**src/rtl/rd_ptr_empty_pkg.sv**
```systemverilog
// rd_ptr_empty_pkg
// Purpose: shared constants and Gray-code helpers for the asynchronous FIFO pointer
//          blocks (read-side rd_ptr_empty and the matching write-side block).
// Contents: ADDR_WIDTH / PTR_WIDTH defaults, bin2gray(), gray2bin().
// The helpers operate on 32-bit values; callers zero-extend their pointer and
// size-cast the result back, so any pointer width up to 32 bits is supported.
package rd_ptr_empty_pkg;

  localparam int unsigned ADDR_WIDTH = 6;
  localparam int unsigned PTR_WIDTH  = ADDR_WIDTH + 1;

  function automatic logic [31:0] bin2gray(input logic [31:0] bin);
    return bin ^ (bin >> 1);
  endfunction

  // XOR prefix from the MSB down: each binary bit is the parity of all Gray
  // bits at or above it.
  function automatic logic [31:0] gray2bin(input logic [31:0] gray);
    logic [31:0] bin;
    bin[31] = gray[31];
    for (int i = 30; i >= 0; i--) begin
      bin[i] = bin[i+1] ^ gray[i];
    end
    return bin;
  endfunction

endpackage

```
**src/rtl/rd_ptr_empty_if.sv**
```systemverilog
// rd_ptr_empty_if
// Purpose: read-side FIFO pointer bundle between the read-domain client and rd_ptr_empty.
// Signals:
//   rd_en        client -> block  read request
//   wrt_ptr      client -> block  Gray write pointer from the write clock domain
//   rd_ptr       block  -> client registered Gray read pointer (to the write domain)
//   rd_addr      block  -> client memory read address
//   empty        block  -> client no unread word
//   almost_empty block  -> client fill level at or below threshold
//   rd_count     block  -> client unread word count
// Modports: master = read-domain client, slave = rd_ptr_empty.
interface rd_ptr_empty_if #(
  parameter int unsigned ADDR_WIDTH = rd_ptr_empty_pkg::ADDR_WIDTH
);
  localparam int unsigned PtrWidth = ADDR_WIDTH + 1;

  logic                  rd_en;
  logic [PtrWidth-1:0]   wrt_ptr;
  logic [PtrWidth-1:0]   rd_ptr;
  logic [ADDR_WIDTH-1:0] rd_addr;
  logic                  empty;
  logic                  almost_empty;
  logic [PtrWidth-1:0]   rd_count;

  modport master (
    output rd_en,
    output wrt_ptr,
    input  rd_ptr,
    input  rd_addr,
    input  empty,
    input  almost_empty,
    input  rd_count
  );

  modport slave (
    input  rd_en,
    input  wrt_ptr,
    output rd_ptr,
    output rd_addr,
    output empty,
    output almost_empty,
    output rd_count
  );

endinterface

```
**src/rtl/rd_ptr_empty_sync_w2r.sv**
```systemverilog
// sync_w2r
// Purpose: two-flop synchronizer carrying the Gray write pointer into the read domain.
// Ports:
//   i_clk  destination clock
//   i_rst  synchronous active-high reset, clears both stages
//   i_d    asynchronous input (must be registered at its source, no logic here)
//   o_q    synchronized output
module sync_w2r #(
  parameter int unsigned Width = 7
) (
  input  logic             i_clk,
  input  logic             i_rst,
  input  logic [Width-1:0] i_d,
  output logic [Width-1:0] o_q
);

  logic [Width-1:0] r_meta;
  logic [Width-1:0] r_sync;

  always_ff @(posedge i_clk) begin
    if (i_rst) begin
      r_meta <= '0;
      r_sync <= '0;
    end else begin
      r_meta <= i_d;
      r_sync <= r_meta;
    end
  end

  assign o_q = r_sync;

endmodule

```
**src/rtl/rd_ptr_empty.sv**
```systemverilog
// rd_ptr_empty
// Purpose: read-side pointer and empty/almost-empty/count generation for an
//          asynchronous FIFO with Gray-coded pointers.
// Ports:
//   rd_clk  read-domain clock (rising edge only)
//   rd_rst  synchronous active-high reset
//   bus     rd_ptr_empty_if.slave: rd_en, wrt_ptr in; rd_ptr, rd_addr, empty,
//           almost_empty, rd_count out (all outputs registered)
// Parameters:
//   ADDR_WIDTH     memory address width; pointers carry one extra wrap bit
//   AEMPTY_THRESH  almost_empty asserts when rd_count <= this value
module rd_ptr_empty #(
  parameter int unsigned ADDR_WIDTH    = rd_ptr_empty_pkg::ADDR_WIDTH,
  parameter int unsigned AEMPTY_THRESH = 4
) (
  input  logic          rd_clk,
  input  logic          rd_rst,
  rd_ptr_empty_if.slave bus
);

  import rd_ptr_empty_pkg::*;

  localparam int unsigned PtrWidth = ADDR_WIDTH + 1;

  logic [PtrWidth-1:0] r_bin;
  logic [PtrWidth-1:0] r_ptr;
  logic [PtrWidth-1:0] r_count;
  logic                r_empty;
  logic                r_aempty;

  logic [PtrWidth-1:0] w_sync_ptr;
  logic [PtrWidth-1:0] w_sync_bin;
  logic [PtrWidth-1:0] w_bin_next;
  logic [PtrWidth-1:0] w_gray_next;
  logic [PtrWidth-1:0] w_count_next;
  logic                w_inc;

  sync_w2r #(
    .Width (PtrWidth)
  ) u_sync_w2r (
    .i_clk (rd_clk),
    .i_rst (rd_rst),
    .i_d   (bus.wrt_ptr),
    .o_q   (w_sync_ptr)
  );

  always_comb begin
    // Gating with the registered empty flag is the underflow guard.
    w_inc        = bus.rd_en & ~r_empty;
    w_bin_next   = r_bin + PtrWidth'(w_inc);
    w_gray_next  = PtrWidth'(bin2gray(32'(w_bin_next)));
    w_sync_bin   = PtrWidth'(gray2bin(32'(w_sync_ptr)));
    // Count uses the post-read pointer so a read and a synchronized write on
    // the same edge net out, and the last read raises empty immediately.
    w_count_next = w_sync_bin - w_bin_next;
  end

  always_ff @(posedge rd_clk) begin
    if (rd_rst) begin
      r_bin    <= '0;
      r_ptr    <= '0;
      r_count  <= '0;
      r_empty  <= 1'b1;
      r_aempty <= 1'b1;
    end else begin
      r_bin    <= w_bin_next;
      r_ptr    <= w_gray_next;
      r_count  <= w_count_next;
      r_empty  <= (w_gray_next == w_sync_ptr);
      r_aempty <= (32'(w_count_next) <= AEMPTY_THRESH);
    end
  end

  assign bus.rd_ptr       = r_ptr;
  assign bus.rd_addr      = r_bin[ADDR_WIDTH-1:0];
  assign bus.empty        = r_empty;
  assign bus.almost_empty = r_aempty;
  assign bus.rd_count     = r_count;

endmodule

```
**src/flat_wrapper.sv**
```systemverilog
// flat-port wrapper written by rule: the top's interface ports become plain ports
module rd_ptr_empty_flat import rd_ptr_empty_pkg::*;
#(
  parameter int unsigned ADDR_WIDTH    = rd_ptr_empty_pkg::ADDR_WIDTH,
  parameter int unsigned AEMPTY_THRESH = 4
)
  (rd_clk, rd_rst, bus_rd_en, bus_wrt_ptr, bus_rd_ptr, bus_rd_addr, bus_empty, bus_almost_empty, bus_rd_count);
  rd_ptr_empty_if #(.ADDR_WIDTH(ADDR_WIDTH)) bus_i ();
  input  logic rd_clk;
  input  logic rd_rst;
  input wire logic [$bits(bus_i.rd_en)-1:0] bus_rd_en;
  input wire logic [$bits(bus_i.wrt_ptr)-1:0] bus_wrt_ptr;
  output wire logic [$bits(bus_i.rd_ptr)-1:0] bus_rd_ptr;
  output wire logic [$bits(bus_i.rd_addr)-1:0] bus_rd_addr;
  output wire logic [$bits(bus_i.empty)-1:0] bus_empty;
  output wire logic [$bits(bus_i.almost_empty)-1:0] bus_almost_empty;
  output wire logic [$bits(bus_i.rd_count)-1:0] bus_rd_count;
  assign bus_i.rd_en = bus_rd_en;
  assign bus_i.wrt_ptr = bus_wrt_ptr;
  assign bus_rd_ptr = bus_i.rd_ptr;
  assign bus_rd_addr = bus_i.rd_addr;
  assign bus_empty = bus_i.empty;
  assign bus_almost_empty = bus_i.almost_empty;
  assign bus_rd_count = bus_i.rd_count;
  rd_ptr_empty #(.ADDR_WIDTH(ADDR_WIDTH), .AEMPTY_THRESH(AEMPTY_THRESH)) u_core (.rd_clk(rd_clk), .rd_rst(rd_rst), .bus(bus_i));
endmodule
```
**config.mk**
```make
export PLATFORM = ihp-sg13g2
export DESIGN_NAME = rd_ptr_empty_flat
export DESIGN_NICKNAME = d
export VERILOG_FILES = /design/src/rtl/rd_ptr_empty_pkg.sv /design/src/rtl/rd_ptr_empty_if.sv /design/src/rtl/rd_ptr_empty_sync_w2r.sv /design/src/rtl/rd_ptr_empty.sv /design/src/flat_wrapper.sv
export SDC_FILE = /design/constraint.sdc
export NUM_CORES = 1
export LEC_CHECK = 0
export BUFFER_PORTS_ARGS = -buffer_cell sg13g2_buf_2
export CORE_ASPECT_RATIO = 0.7
export CORE_UTILIZATION = 33
export DETAILED_ROUTE_END_ITERATION = 8
export GPL_TIMING_DRIVEN = 0
export SLEW_MARGIN = 20
export SYNTH_ARGS = -nofsm -noshare
export SYNTH_HDL_FRONTEND = slang
export SYNTH_SLANG_ARGS = --single-unit
```
**constraint.sdc**
```tcl
create_clock -name rd_clk -period 6.3 [get_ports rd_clk]
set_input_delay 0.945 -clock rd_clk [delete_from_list [all_inputs] [get_ports rd_clk]]
set_output_delay 0.945 -clock rd_clk [all_outputs]
set_load 0.01 [all_outputs]
```
After elaboration in Yosys (flattened, before gate mapping)
Cells that the tools add are included.
Word-level totals
  bits in registers: 37
  bits in latches: 0
  memory bits (writable): 0
  bits in read-only memories: 0
  input bits: 10
  output and inout bits: 22
  logic and storage cells: 20
  memories: 0
Operators by class
  $add $sub $neg: 2
  multiply operators: 0
  divide/modulo/power cells: 0
  magnitude comparators: 1
  equality and inequality tests: 1
  shift-type cells: 0
  muxes and demuxes: 0
  bitwise operators: 9
  reductions and logical operators: 0
Operators by type and width (number)
  $add 7x1->7: 1
  $eq 7x7->1: 1
  $le 7x3->1 const B: 1
  $sub 7x7->7: 1
  $xor 7x6->7: 1
  $xor 1x1->1: 6
  $and 1x1->1: 1
  $not 1->1: 1

Longest topological paths before layout
Gate-level depths: netlist of the first run.
  word-level depth: 8
  mapped depth: 10
  depth with buffers taken out: 9

Hierarchy
A second synthesis of the first run with hierarchy kept.
Unflattened totals
  cell total of the unflattened synthesis: 235
  area, all modules: 3866.3 um2
Modules (own cells, without submodules)
  rd_ptr_empty: instances 1, cells each 205, area an instance 2964.5 um2, seq. area each 1077.8 um2
  sync_w2r: instances 1, cells each 30, area an instance 901.8 um2, seq. area each 685.8 um2

Worst setup path after synthesis of the first run
Ideal clock, no wire load.
  kind: input -> register
  start point: in bus_rd_en
  end point: reg u_core.r_aempty, in the netlist u_core.bus.almost_empty
  setup time: 0.136 ns
  arrival: 2.435 ns
  required time: 6.164 ns
  path slack: 3.730 ns
  stages on the path: 8
  path buffers: 0
  cells stage by stage: nand2b_1 -> nor3_1 -> xnor2_1 -> a221oi_1 -> a21oi_1 -> nor4_1 -> mux2_1 -> nor4_2
On the way
  cells in the longest elaborated chain, start to end: 4
RTL lines
  start: declaration: line flat_wrapper.sv:11  | input wire logic [$bits(bus_i.rd_en)-1:0] bus_rd_en;
  $and 1x1->1: line rd_ptr_empty.sv:49  | w_inc = bus.rd_en & ~r_empty;
  $add 7x1->7: line rd_ptr_empty.sv:50  | w_bin_next = r_bin + PtrWidth'(w_inc);
  $sub 7x7->7: line rd_ptr_empty.sv:55  | w_count_next = w_sync_bin - w_bin_next;
  $le 7x3->1: line rd_ptr_empty.sv:70  | r_aempty <= (32'(w_count_next) <= AEMPTY_THRESH);
  end signal: assignment: line rd_ptr_empty.sv:70
  end: declaration: line rd_ptr_empty.sv:29  | logic r_aempty;
No other way between the ends.
A chain may end at the register's enable or synchronous reset.

Final worst setup path of the first run
Same ends and word-level chain as after synthesis.

==> results of run 1 <==
## cells by family (layout without fill, tap and decap cells)
family | Yosys count | after routing | share of synthesized area (%)
flip-flops | 36 | 36 | 47.6
multiplexers | 6 | 6 | 2.99
buffers and inverters | 13 | 62 | 2.69
other | 1 | 36 | 0.196
AO/OA/AOI/OAI | 30 | 30 | 8.61
XOR/XNOR | 34 | 34 | 13.3
AND/OR/NAND/NOR | 98 | 98 | 24.6
## sequential cells by signal (all words and copies together) (netlist names)
signal and flops:
u_core.bus.rd_count 7, u_core.bus.almost_empty 1, u_core.r_bin 6, u_core.u_sync_w2r.r_meta 7, u_core.u_sync_w2r.o_q 7, u_core.bus.empty 1
u_core.bus.rd_ptr 7
## layer usage
metal   wire length [um]  global-route usage (%)
Metal5                 0                       0
Metal4                69                       0
Metal3              3080                    8.11
Metal2              3050                    9.27
## through the flow
step           power, mW  worst slack (ns)  utilization, %  cells  cell area, um2
2_1_floorplan      0.383              3.73               -    253            3960
3_3_place_gp       0.403              3.38            38.7    284            4240
3_5_place_dp       0.404              3.31            39.0    289            4280
4_1_cts            0.514              3.55            40.4    302            4430
5_1_grt            0.532              3.35            40.4    302            4430
6_report           0.508              3.56            40.4    302            4430
## layout by cell type (no fill, tap or decap)
cell,n
nand3_1,5
nand2_2,1
nand2b_1,2
and2_1,10
a221oi_1,6
nor3_1,6
nand2_1,8
a21o_1,2
buf_2,32
a22oi_1,4
nor2_1,31
tiehi,36
nand4_1,1
inv_1,10
or2_1,2
a21oi_1,7
nand3b_1,1
and4_1,6
inv_2,1
nor2b_1,15
mux2_1,5
xnor2_1,27
buf_1,8
nor2b_2,1
nor4_2,2
o21ai_1,11
mux2_2,1
and3_1,3
buf_4,11
xor2_1,7
dfrbpq_1,36
nor4_1,2
or4_1,2
## where the power goes
group	internal, mW	switching, mW	total [mW]
clock	0.0542	0.0530	0.108
sequential	0.327	0.00382	0.330
combinational	0.0318	0.0379	0.0698
total	0.413	0.0948	0.508
## final cells by class
type                    instances  area, um2  area share [%]
clock inverters                 4       21.8           0.491
clock buffers                   9        131            2.95
flip-flops and latches         36       1760            39.8
plain buffers                   6       59.9            1.35
multi-input cells             168       1840            41.4
repair buffers                 36        318            7.17
inverters                       7       39.9           0.901
tie cells                      36        261            5.90
## worst max path at each step
stage                              endpoint  cells past startpoint  startpoint  slack (ns)
floorplan           u_core.bus.almost_empty                      8   bus_rd_en        3.73
global placement    u_core.bus.almost_empty                      9   bus_rd_en        3.38
detailed placement  u_core.bus.almost_empty                      9   bus_rd_en        3.31
CTS                 u_core.bus.almost_empty                      9   bus_rd_en        3.55
global route        u_core.bus.almost_empty                      9   bus_rd_en        3.35
finish              u_core.bus.almost_empty                      9   bus_rd_en        3.56
==> results.json, run 1 <==
{
  "hp-class": "flop to flop",
  "yosys.area.top_type": "dfrbpq_1",
  "r2r_start": "u_core.u_sync_w2r.o_q[6]",
  "hold_depth": 1,
  "finalCritPeriodShare_pct": 43.6,
  "cts_tree": "built",
  "cpMaxStageDelayCell": "a221oi_1",
  "max_stage_delay_ns": 0.40,
  "worstMarginPinSlew_ns": 0.377,
  "antenna_left": 0,
  "yosysUniqueCellTypes": 33,
  "fin_nets": 310,
  "synthFlopType": "dfrbpq_1",
  "dieArea_mm2": 0.0200,
  "start_util_pct": 33.8,
  "drive_above_1_share_pct": 16.2,
  "syn_area_per_cell_um2": 17.0,
  "cts-resized-gates": 0,
  "place_hpwl_mm": 4.94,
  "clock-sinks": 36,
  "grt_start_max_net_pins": 9,
  "wirelength_mm": 6.20,
  "track_usage_pct": 4.32,
  "grt_pass1_wl_mm": 9.73,
  "cp.arrival_ns": 2.83,
  "dr.first_iter.drc_count": 66,
  "max_cap_viol_count": 0,
  "synth-seq-area-share_pct": 47.6,
  "cp_top_family": "simple AND/OR/NAND/NOR gates",
  "period_minus_slack_ns": 2.74,
  "num_rows": 23,
  "grt_pass1_vias": 1624,
  "core_area_mm2": 0.0110,
  "ir_worst_vdd_mv": 1.15,
  "grt.overflow.total": 0,
  "antenna_found_initial": 0,
  "holdCritStartpoint": "u_core.u_sync_w2r.r_meta[2]",
  "rsz0062_at_grt": "false",
  "cts_root_buffer": "buf_4",
  "finClkSkew_ns": 0.00943,
  "cp-end-kind": "flop",
  "path_cells": "buf_2 > nand2b_1 > nor3_1 > xnor2_1 > a221oi_1 > a21oi_1 > nor4_1 > mux2_1 > nor4_2",
  "first_pass_iters": 4,
  "drv_fanout": 0,
  "viasPerCell": 5.36,
  "start_kind": "input port",
  "finalSetupViolations": 0,
  "critPathKind": "input port to flop",
  "synth-seq-cells": 36,
  "synth_commonest_cells": "36 x dfrbpq_1, 31 x nor2_1, 27 x xnor2_1",
  "wire_per_inst_um": 20.5,
  "die_x_um": 162,
  "syn_inst": 218,
  "synth.most_common_cell": "dfrbpq_1",
  "finalHoldViolCount": 0,
  "dieHeight_um": 124,
  "status": "completed",
  "critPathRequiredTime_ns": 6.38,
  "worst-path-buf-inv": 1,
  "crit_fanout": 7,
  "reg2reg_depth": 9,
  "whs_ns": 0.247,
  "drc": 0,
  "mappedNetlistArea_mm2": 0.00371,
  "slew_viol_final": 0,
  "relSlewSlack_pct": 85.0,
  "fmaxAchievable_mhz": 364,
  "routabilityCongestion": 0.469,
  "syn_to_final_growth_pct": 19.5,
  "fillers": 702,
  "r2r_slack_ns": 3.91,
  "vias": 1618,
  "power_density_mw_per_mm2": 115,
  "clk-insertion-delay-late_ns": 0.23,
  "ios": 32,
  "timing.rr.end": "u_core.bus.almost_empty",
  "synthTopCellsByArea": "dfrbpq_1 48%, xnor2_1 11%, nor2_1 6.1%",
  "p_leak_nw": 424,
  "fin_tns_setup_ns": 0,
  "yosysWarnings": 1,
  "h-tree-depth": 3,
  "cts_buffer_depth": 2,
  "postCtsSetupBuffers": 0,
  "antennaDiodeCount": 0,
  "hold_end": "u_core.u_sync_w2r.o_q[2]",
  "cts_made_buffers": 9,
  "synth_top_cell_area_share_pct": 47.6,
  "io_buffers": 31,
  "cts_hold_buf": 0,
  "tap-cell-count": 0,
  "clk_pin_slew_ns": 0.05
}
Note: power is estimated with default switching activity, not from simulation.
==> run 2, diff against run 1 <==
--- a/config.mk
+++ b/config.mk
@@ -5,6 +5,7 @@
 export SDC_FILE = /design/constraint.sdc
 export NUM_CORES = 1
 export LEC_CHECK = 0
+export ABC_AREA = 1
 export BUFFER_PORTS_ARGS = -buffer_cell sg13g2_buf_2
 export CORE_ASPECT_RATIO = 0.7
 export CORE_UTILIZATION = 33
==> constraint.sdc (replaced) <==
create_clock -name rd_clk -period 2.4 [get_ports rd_clk]
set_input_delay 0.36 -clock rd_clk [delete_from_list [all_inputs] [get_ports rd_clk]]
set_output_delay 0.36 -clock rd_clk [all_outputs]
set_load 0.01 [all_outputs]
==> results.json, run 2 <==
{
  "status": "completed",
  "cts_root_buffer": "buf_4",
  "start_kind": "flop",
  "hp-class": "flop to flop",
  "antenna_left": 0,
  "synth-seq-cells": 36,
  "yosysWarnings": 1,
  "grt_start_max_net_pins": 9,
  "max_stage_delay_ns": 0.22,
  "h-tree-depth": 3,
  "period_minus_slack_ns": 1.88,
  "dr.first_iter.drc_count": 69,
  "ios": 32,
  "grt.overflow.total": 0,
  "clock-sinks": 36,
  "syn_inst": 196,
  "clk-insertion-delay-late_ns": 0.23,
  "critical_path.endpoint": "u_core.bus.almost_empty",
  "drc": 0,
  "r2r_slack_ns": 0.52,
  "num_rows": 21,
  "die_x_um": 153,
  "drv_fanout": 0,
  "fillers": 597,
  "cts-resized-gates": 0,
  "worstMarginPinSlew_ns": 0.266,
  "finClkSkew_ns": 0.00787,
  "finalHoldViolCount": 0,
  "fin_tns_setup_ns": 0,
  "first_pass_iters": 4,
  "cp-end-kind": "flop",
  "synth_top_cell_area_share_pct": 55.1,
  "vias": 1323,
  "synthFlopType": "dfrbpq_1",
  "tap-cell-count": 0,
  "rsz0062_at_grt": "false",
  "power_density_mw_per_mm2": 334,
  "crit_fanout": 4,
  "r2r_start": "u_core.u_sync_w2r.o_q[6]",
  "synth.most_common_cell": "dfrbpq_1",
  "crit_top_cell": "nand2_2",
  "drive_above_1_share_pct": 20.1,
  "cp.arrival_ns": 1.98,
  "yosys.area.top_type": "dfrbpq_1",
  "post-place-ws_ns": 0.507,
  "cp_top_family": "simple AND/OR/NAND/NOR gates",
  "viasPerCell": 4.76,
  "routabilityCongestion": 0.494,
  "syn_to_final_growth_pct": 22.2,
  "yosysUniqueCellTypes": 19,
  "fin_nets": 286,
  "path_depth": 18,
  "io_buffers": 31,
  "syn_area_per_cell_um2": 16.3,
  "antenna_found_initial": 0,
  "grt_pass1_wl_mm": 8.17,
  "wirelength_mm": 4.96,
  "finalSetupViolations": 0,
  "cp-startpoint": "u_core.u_sync_w2r.o_q[6]",
  "fmaxAchievable_mhz": 533,
  "cts_hold_buf": 0,
  "final_cell_mix": "36 x dfrbpq_1, 36 x tiehi, 31 x buf_2",
  "grt_pass1_vias": 1407,
  "antennaDiodeCount": 0,
  "max_cap_viol_count": 0,
  "relSlewSlack_pct": 89.4,
  "reg2reg_depth": 18,
  "path_cells": "xor2_1 > nand2_2 > nand3_1 > nand3_1 > nand2_2 > nand2_2 > nand3_1 > nand3_1 > nand2_2 > nand2_2 > nand2_2 > nand2_2 > nand2_2 > nand2_2 > xnor2_1 > o21ai_1 > nand2_1 > nor2_1",
  "mappedNetlistArea_mm2": 0.00320,
  "critPathRequiredTime_ns": 2.51,
  "postCtsSetupBuffers": 0,
  "synth_commonest_cells": "36 x dfrbpq_1, 23 x inv_1, 23 x nand2_1",
  "ir_worst_vdd_mv": 3.92,
  "dieHeight_um": 117,
  "critPathKind": "flop to flop",
  "slew_viol_final": 0,
  "cts_tree": "built",
  "place_hpwl_mm": 4.07,
  "cts_buffer_depth": 2,
  "cpMaxStageDelayCell": "dfrbpq_1",
  "p_leak_nw": 349,
  "core_area_mm2": 0.00930,
  "synthTopCellsByArea": "dfrbpq_1 55%, xnor2_1 7.7%, nand3_1 5.7%",
  "clk_pin_slew_ns": 0.04,
  "worst-path-buf-inv": 0,
  "cts_made_buffers": 9,
  "wire_per_inst_um": 17.8,
  "dieArea_mm2": 0.0179,
  "finalCritPeriodShare_pct": 78.2,
  "setup_ws_ns": 0.523,
  "timing.rr.end": "u_core.bus.almost_empty",
  "synth-seq-area-share_pct": 55.1,
  "track_usage_pct": 4.25,
  "start_util_pct": 34.4
}
## run 2: cell count changes after synthesis, moves of 10 or more
| cell | before | now |
|---|---|---|
| nand2_2 | 1 | 15 |
| nand2_1 | 8 | 23 |
| xnor2_1 | 27 | 17 |
| nor2_1 | 31 | 20 |
| inv_1 | 6 | 23 |
| nand3_1 | 5 | 20 |
## run 2: kinds of logic (layout without fill, tap and decap cells)
logic type,Yosys count,after routing,share of synthesized area [%]
and+or+nand+nor,102,102,27.5
AOI/OAI and AO/OA,10,10,3.06
buffers and inverters,26,73,4.59
DFF,36,36,55.1
xor gates and xnor gates,21,21,9.53
other,1,36,0.227
## run 2: power breakdown
part	internal [mW]	switching, mW
sequential	0.859	0.00841
clock	0.142	0.138
combinational	0.0679	0.0884
total	1.07	0.235
## run 2: layer usage
metal	wire, um	up-vias	global-route usage (%)
Metal2	2380	552	9.39
Metal3	2520	11	7.77
Metal1	-	760	-
Metal4	60	0	0
Metal5	0	-	0
## run 2: how the worst min path moves through the flow
stage                                startpoint                           to  cells past startpoint
floorplan           u_core.u_sync_w2r.r_meta[0]     u_core.u_sync_w2r.o_q[0]                      1
global placement    u_core.u_sync_w2r.r_meta[5]     u_core.u_sync_w2r.o_q[5]                      1
detailed placement  u_core.u_sync_w2r.r_meta[3]     u_core.u_sync_w2r.o_q[3]                      1
CTS                 u_core.u_sync_w2r.r_meta[3]     u_core.u_sync_w2r.o_q[3]                      1
global route                     bus_wrt_ptr[0]  u_core.u_sync_w2r.r_meta[0]                      2
finish              u_core.u_sync_w2r.r_meta[3]     u_core.u_sync_w2r.o_q[3]                      1
## run 2: layout make-up
cell class | instances | area [um2] | share of cell area [%]
inverters | 23 | 125 | 3.20
plain buffers | 3 | 21.8 | 0.557
clock inverters | 4 | 21.8 | 0.557
flip-flops and latches | 36 | 1760 | 45.1
repair buffers | 34 | 303 | 7.75
tie cells | 36 | 261 | 6.69
multi-input cells | 133 | 1280 | 32.8
clock buffers | 9 | 131 | 3.34
## run 2: metrics by stage
| step | utilization (%) | power (mW) | instances | hold slack [ns] | area, um2 |
|---|---|---|---|---|---|
| after floorplan | - | 0.985 | 231 | 0.246 | 3450 |
| after global placement | 40.2 | 1.03 | 262 | 0.248 | 3730 |
| after detailed placement | 40.4 | 1.04 | 265 | 0.248 | 3760 |
| after CTS | 42.0 | 1.32 | 278 | 0.252 | 3910 |
| after global routing | 42.0 | 1.37 | 278 | 0.255 | 3910 |
| final | 42.0 | 1.30 | 278 | 0.255 | 3910 |
